## src/rtl/instr_register_pkg.sv

```systemverilog
// Shared types for instr_register and its write/read arbiter.
// Opcode/operand/address types, stored instruction layout, sweep FSM states.
package instr_register_pkg;

    typedef enum logic [3:0] {
        ZERO,
        PASSA,
        PASSB,
        ADD,
        SUB,
        MULT,
        DIV,
        MOD
    } opcode_t;

    typedef logic signed [31:0] operand_t;
    typedef logic [4:0]         address_t;

    typedef struct packed {
        opcode_t  opc;
        operand_t op_a;
        operand_t op_b;
    } instruction_t;

    typedef enum logic {
        RD_IDLE,
        RD_SWEEP
    } rd_state_t;

endpackage

```

## src/rtl/rr_arbiter.sv

```systemverilog
// Round-robin arbiter with an internal rotating priority pointer.
// Ports: clk, reset, clear, req[N], advance -> gnt[N] (one-hot), gnt_idx.
module rr_arbiter #(
    parameter int N = 2
) (
    input  logic                 clk,
    input  logic                 reset,
    input  logic                 clear,
    input  logic [N-1:0]         req,
    input  logic                 advance,
    output logic [N-1:0]         gnt,
    output logic [$clog2(N)-1:0] gnt_idx
);

    localparam int IW = $clog2(N);

    logic [IW-1:0] r_prio;
    logic [IW-1:0] w_idx;
    logic          w_found;

    // Scan requesters starting at the priority pointer; first hit wins.
    always_comb begin
        gnt     = '0;
        gnt_idx = '0;
        w_found = 1'b0;
        w_idx   = '0;
        for (int i = 0; i < N; i++) begin
            w_idx = IW'((int'(r_prio) + i) % N);
            if (!w_found && req[w_idx]) begin
                w_found      = 1'b1;
                gnt[w_idx]   = 1'b1;
                gnt_idx      = w_idx;
            end
        end
    end

    always_ff @(posedge clk) begin
        if (reset || clear) begin
            r_prio <= '0;
        end else if (advance) begin
            r_prio <= IW'((int'(gnt_idx) + 1) % N);
        end
    end

endmodule

```

## src/rtl/instr_reg_write_arbiter.sv

```systemverilog
// Shares instr_register's write port between NUM_REQ sources (round robin,
// auto slot allocation) and sweeps its read port over all written slots.
// Ports: req_* in / req_ready out (one-hot grant); load_en, write_pointer,
//   opcode, operand_a/b, grant_id registered write beat; rd_start in,
//   read_pointer/rd_strobe/rd_done sweep outputs; count, full status.
module instr_reg_write_arbiter
    import instr_register_pkg::*;
#(
    parameter int NUM_REQ = 2,
    parameter int DEPTH   = 32,
    parameter int WRAP_EN = 0
) (
    input  logic                       clk,
    input  logic                       reset,
    input  logic                       clear,
    input  logic [NUM_REQ-1:0]         req_valid,
    input  opcode_t                    req_opcode [NUM_REQ],
    input  operand_t                   req_op_a   [NUM_REQ],
    input  operand_t                   req_op_b   [NUM_REQ],
    output logic [NUM_REQ-1:0]         req_ready,
    output logic                       load_en,
    output address_t                   write_pointer,
    output opcode_t                    opcode,
    output operand_t                   operand_a,
    output operand_t                   operand_b,
    output logic [$clog2(NUM_REQ)-1:0] grant_id,
    output address_t                   read_pointer,
    input  logic                       rd_start,
    output logic                       rd_strobe,
    output logic                       rd_done,
    output logic [$clog2(DEPTH):0]     count,
    output logic                       full
);

    localparam int GW = $clog2(NUM_REQ);
    localparam int CW = $clog2(DEPTH) + 1;

    logic               w_open;
    logic [NUM_REQ-1:0] w_req;
    logic [NUM_REQ-1:0] w_gnt;
    logic [GW-1:0]      w_idx;
    logic               w_accept;

    address_t           r_wr_ptr;
    logic [CW-1:0]      r_count;
    rd_state_t          r_state;
    address_t           r_last;

    assign full   = (r_count == CW'(DEPTH)) && (WRAP_EN == 0);
    assign count  = r_count;

    // Requests are masked before arbitration so a blocked cycle grants nothing
    // and the priority pointer does not move.
    assign w_open = !full && !clear && !reset;
    assign w_req  = req_valid & {NUM_REQ{w_open}};

    rr_arbiter #(
        .N (NUM_REQ)
    ) u_arb (
        .clk     (clk),
        .reset   (reset),
        .clear   (clear),
        .req     (w_req),
        .advance (w_accept),
        .gnt     (w_gnt),
        .gnt_idx (w_idx)
    );

    assign w_accept  = |w_gnt;
    assign req_ready = w_gnt;

    // Write beat register stage and slot allocation.
    always_ff @(posedge clk) begin
        if (reset) begin
            load_en       <= 1'b0;
            write_pointer <= '0;
            opcode        <= ZERO;
            operand_a     <= '0;
            operand_b     <= '0;
            grant_id      <= '0;
            r_wr_ptr      <= '0;
            r_count       <= '0;
        end else if (clear) begin
            load_en  <= 1'b0;
            r_wr_ptr <= '0;
            r_count  <= '0;
        end else begin
            load_en <= w_accept;
            if (w_accept) begin
                write_pointer <= r_wr_ptr;
                opcode        <= req_opcode[w_idx];
                operand_a     <= req_op_a[w_idx];
                operand_b     <= req_op_b[w_idx];
                grant_id      <= w_idx;
                r_wr_ptr      <= (r_wr_ptr == address_t'(DEPTH - 1))
                                 ? '0 : r_wr_ptr + address_t'(1);
                if (r_count != CW'(DEPTH)) begin
                    r_count <= r_count + CW'(1);
                end
            end
        end
    end

    // Sweep sequencer: rd_done coincides with the final strobe.
    always_ff @(posedge clk) begin
        if (reset) begin
            r_state      <= RD_IDLE;
            r_last       <= '0;
            read_pointer <= '0;
            rd_strobe    <= 1'b0;
            rd_done      <= 1'b0;
        end else if (clear) begin
            r_state   <= RD_IDLE;
            rd_strobe <= 1'b0;
            rd_done   <= 1'b0;
        end else begin
            unique case (r_state)
                RD_IDLE: begin
                    rd_strobe <= 1'b0;
                    rd_done   <= 1'b0;
                    if (rd_start) begin
                        if (r_count != '0) begin
                            r_last       <= address_t'(r_count - CW'(1));
                            read_pointer <= '0;
                            rd_strobe    <= 1'b1;
                            rd_done      <= (r_count == CW'(1));
                            r_state      <= RD_SWEEP;
                        end else begin
                            rd_done <= 1'b1;
                        end
                    end
                end
                RD_SWEEP: begin
                    if (read_pointer == r_last) begin
                        rd_strobe <= 1'b0;
                        rd_done   <= 1'b0;
                        r_state   <= RD_IDLE;
                    end else begin
                        read_pointer <= read_pointer + address_t'(1);
                        rd_strobe    <= 1'b1;
                        rd_done      <= (read_pointer + address_t'(1) == r_last);
                    end
                end
                default: begin
                    r_state <= RD_IDLE;
                end
            endcase
        end
    end

endmodule

```

## config.mk

```make
export PLATFORM = asap7
export DESIGN_NAME = instr_reg_write_arbiter
export DESIGN_NICKNAME = d
export VERILOG_FILES = /design/src/rtl/instr_register_pkg.sv /design/src/rtl/rr_arbiter.sv /design/src/rtl/instr_reg_write_arbiter.sv
export SDC_FILE = /design/constraint.sdc
export NUM_CORES = 1
export LEC_CHECK = 0
export ABC_AREA = 1
export BUFFER_PORTS_ARGS = -buffer_cell BUFx2_ASAP7_75t_R
export CORE_MARGIN = 0.5
export CORE_UTILIZATION = 30
export CORNER = WC
export CTS_BUF_LIST = BUFx4_ASAP7_75t_R BUFx8_ASAP7_75t_R
export CTS_CLUSTER_SIZE = 30
export DETAILED_ROUTE_END_ITERATION = 7
export PLACE_DENSITY = 0.61
export SLEW_MARGIN = 30
export SYNTH_ARGS = -nofsm -noshare
export SYNTH_HDL_FRONTEND = slang
export SYNTH_SLANG_ARGS = --single-unit
```

## constraint.sdc

```tcl
# times in ps, capacitances in fF
create_clock -name clk -period 980 [get_ports clk]
set_clock_uncertainty 10 [all_clocks]
set_input_delay 98 -clock clk [delete_from_list [all_inputs] [get_ports clk]]
set_output_delay 98 -clock clk [all_outputs]
set_load 2 [all_outputs]
```

==> impl_metrics.tcl <==
set metrics [dict create \
    status "complete, no violations" \
    cts.sinks 99 \
    cp.required_ps 872 \
    synth_top_cell_area_share_pct 33.4 \
    gp_congestion 0.542 \
    ys_ff_latch 99 \
    drtPass1Iterations 2 \
    async_reset_ff_share_pct 0 \
    max_stage_delay_ps 116 \
    dr_wl_m4_um 149 \
    p_leak_nw 1310 \
    crit_type "reg2out" \
    hold_path_class "in2reg" \
    crit_chain "NAND2x1, NOR2x1, AOI21x1, BUFx3, NAND2x1, BUFx3, INVx1, BUFx2" \
    p_per_area_mw_per_mm2 1910 \
    synthTopCellsByArea "DFFHQNx1 33%, AOI21x1 22%, OAI21x1 11%" \
    slowest_stage "DFFHQNx1" \
    final-max-slew-violation-count 0 \
    io-pin-count 233 \
    final.min_clock_period_ps 726 \
    peakVddDrop_mv 0.648 \
    tns_ps 0 \
    synth_top_cell_by_area "DFFHQNx1" \
    area_delta_synth_final_pct 23.6 \
    wl_m2_um 721 \
    synth-seq-area-share_pct 33.4 \
    grt_pass1_wl_um 3050 \
    vias 6509 \
    synth_common_cells "169 x INVx1, 162 x AOI21x1, 99 x DFFHQNx1" \
    setup_viol 0 \
    post-route-period-util_pct 74.1 \
    cts_hold_buf 0 \
    first_iter_violations 85 \
    grt_pass1_vias 6416 \
    num-nets-final 1082 \
    power_w 0.000204 \
    cts_resized 0 \
    cts-htree-levels 3 \
    antenna_left 0 \
    yosys_most_used_dff "DFFHQNx1" \
    cts_setup_buffers 0 \
    synth_cells 734 \
    slew_headroom_pct 32.4 \
    drc 0 \
    initial_core_util_pct 30.5 \
    max_slew.worst_pin.slew_ps 216 \
    cts_buffers 9 \
    hold_viol_final 0 \
    cp_num_buf_inv 4 \
    grt_overflow_total 0 \
    rows 62 \
    die_w_um 18.0 \
    yosysMostFrequentCell "INVx1" \
    cap_violations 0 \
    ctsRootBufferMaster "BUFx4" \
    worst_setup_path_end_kind "output port" \
    worstPathArrival_ps 618 \
    post_drt_wl_per_cell_um 1.80 \
    m3_length_um 925 \
    die_area_um2 323 \
    synth_area_um2 86.3 \
    postPlaceCellArea_um2 104 \
    worst-path-max-fanout 36 \
    clock_latency_ps 97 \
    clk_pin_slew_ps 44 \
    hpwl_um 1470 \
    clock.fmax_mhz 1380 \
    startpoint_type "flip-flop" \
    wirelength_um 1920 \
    cts_buffer_depth 2 \
    vias_per_cell 6.10 \
    portBuffers 232 \
    cts_tree "built" \
    grt_usage_pct 7.41 \
    critPathTopFamily "buffers and inverters" \
    yosysWarnings 1 \
    rsz0062_at_grt "false" \
    die_y_um 18.0 \
    num_antenna_cells 0 \
    grt_max_degree 92 \
    syn_nets 876 \
    ys_types 24 \
    avgSynthCellArea_um2 0.118 \
    finalInstanceArea_um2 107 \
    coreArea_um2 283 \
    drive_gt1_share_pct 31.6 \
    top_layer "M5" \
]
cell families after synthesis:
family,synth area share (%)
compound gates,42.4
xor+xnor,3.34
simple gates,7.11
buf+inv,13.7
flops,33.4
state kept, by name, indices dropped and copies added (netlist names):
signal,cells
opcode,4
operand_b,32
grant_id,1
r_wr_ptr,5
operand_a,32
load_en,1
u_arb.r_prio,1
rd_done,1
write_pointer,5
r_state,1
count,6
read_pointer,5
r_last,5
layout make-up:
type	instances	area [um^2]
clock buffers	10	1.09
clock inverters	4	0.335
fillers	1488	176
inverters	172	7.64
multi-input cells	410	45.6
flip-flops and latches	99	28.9
well taps	124	3.62
repair buffers	248	19.5
worst register-to-register path, delay by kind of cell (launching register included):
| kind | cells | stage delay [ps] |
|---|---|---|
| AOI/OAI and AO/OA | 3 | 130 |
| buffers and inverters | 5 | 285 |
| DFF | 1 | 116 |
| and+or+nand+nor | 2 | 104 |
path summary, 6_finish.rpt:
kind	from	to	slack [ps]	depth (start not counted)
max	count[0]	req_ready[1]	254	8
min	req_op_a[0]	operand_a[0]	17	3
max reg2reg	count[0]	operand_a[20]	329	10
min reg2reg	write_pointer[3]	write_pointer[3]	68	1
stage by stage:
stage	setup WS [ps]	std cells	hold slack, ps	utilization (%)
after global routing	209	1067	8.70	37.7
after detailed placement	230	1045	69.9	36.6
final	254	1067	17.5	37.7
after CTS	184	1059	13.0	37.1
after global placement	218	1045	69.3	36.6
after floorplan	494	734	65.4	-
where the power goes:
group | switching, W | internal [W] | total (W) | leakage [nW]
registers | 0.00000360 | 0.000100 | 0.000104 | 264
logic | 0.0000277 | 0.0000227 | 0.0000515 | 1020
clock network | 0.0000314 | 0.0000173 | 0.0000488 | 23.5
placed cells by master (no fill, tap or decap), types with 2 or more instances in the layout:
| master | count |
|---|---|
| BUFx8 | 2 |
| AO21x1 | 76 |
| BUFx3 | 7 |
| NOR2x1 | 22 |
| DFFHQNx1 | 99 |
| XNOR2x2 | 4 |
| INVx1 | 168 |
| BUFx16f | 2 |
| NOR3x1 | 3 |
| INVx3 | 2 |
| AOI211x1 | 2 |
| NAND3x1 | 8 |
| OA21x2 | 7 |
| NAND2x1 | 15 |
| INVx2 | 3 |
| OR3x1 | 3 |
| BUFx4 | 10 |
| AND2x2 | 6 |
| BUFx2 | 232 |
| AOI21x1 | 162 |
| XOR2x2 | 14 |
| BUFx10 | 2 |
| OAI21x1 | 84 |
routing by layer:
metal,global-route usage (%),vias to the layer above
M7,0,-
M6,0,0
M5,2.76,0
M4,2.83,176
M3,14.9,348
M2,15.7,3241
M1,-,2744
No activity file was read; power rests on OpenSTA's default activity.
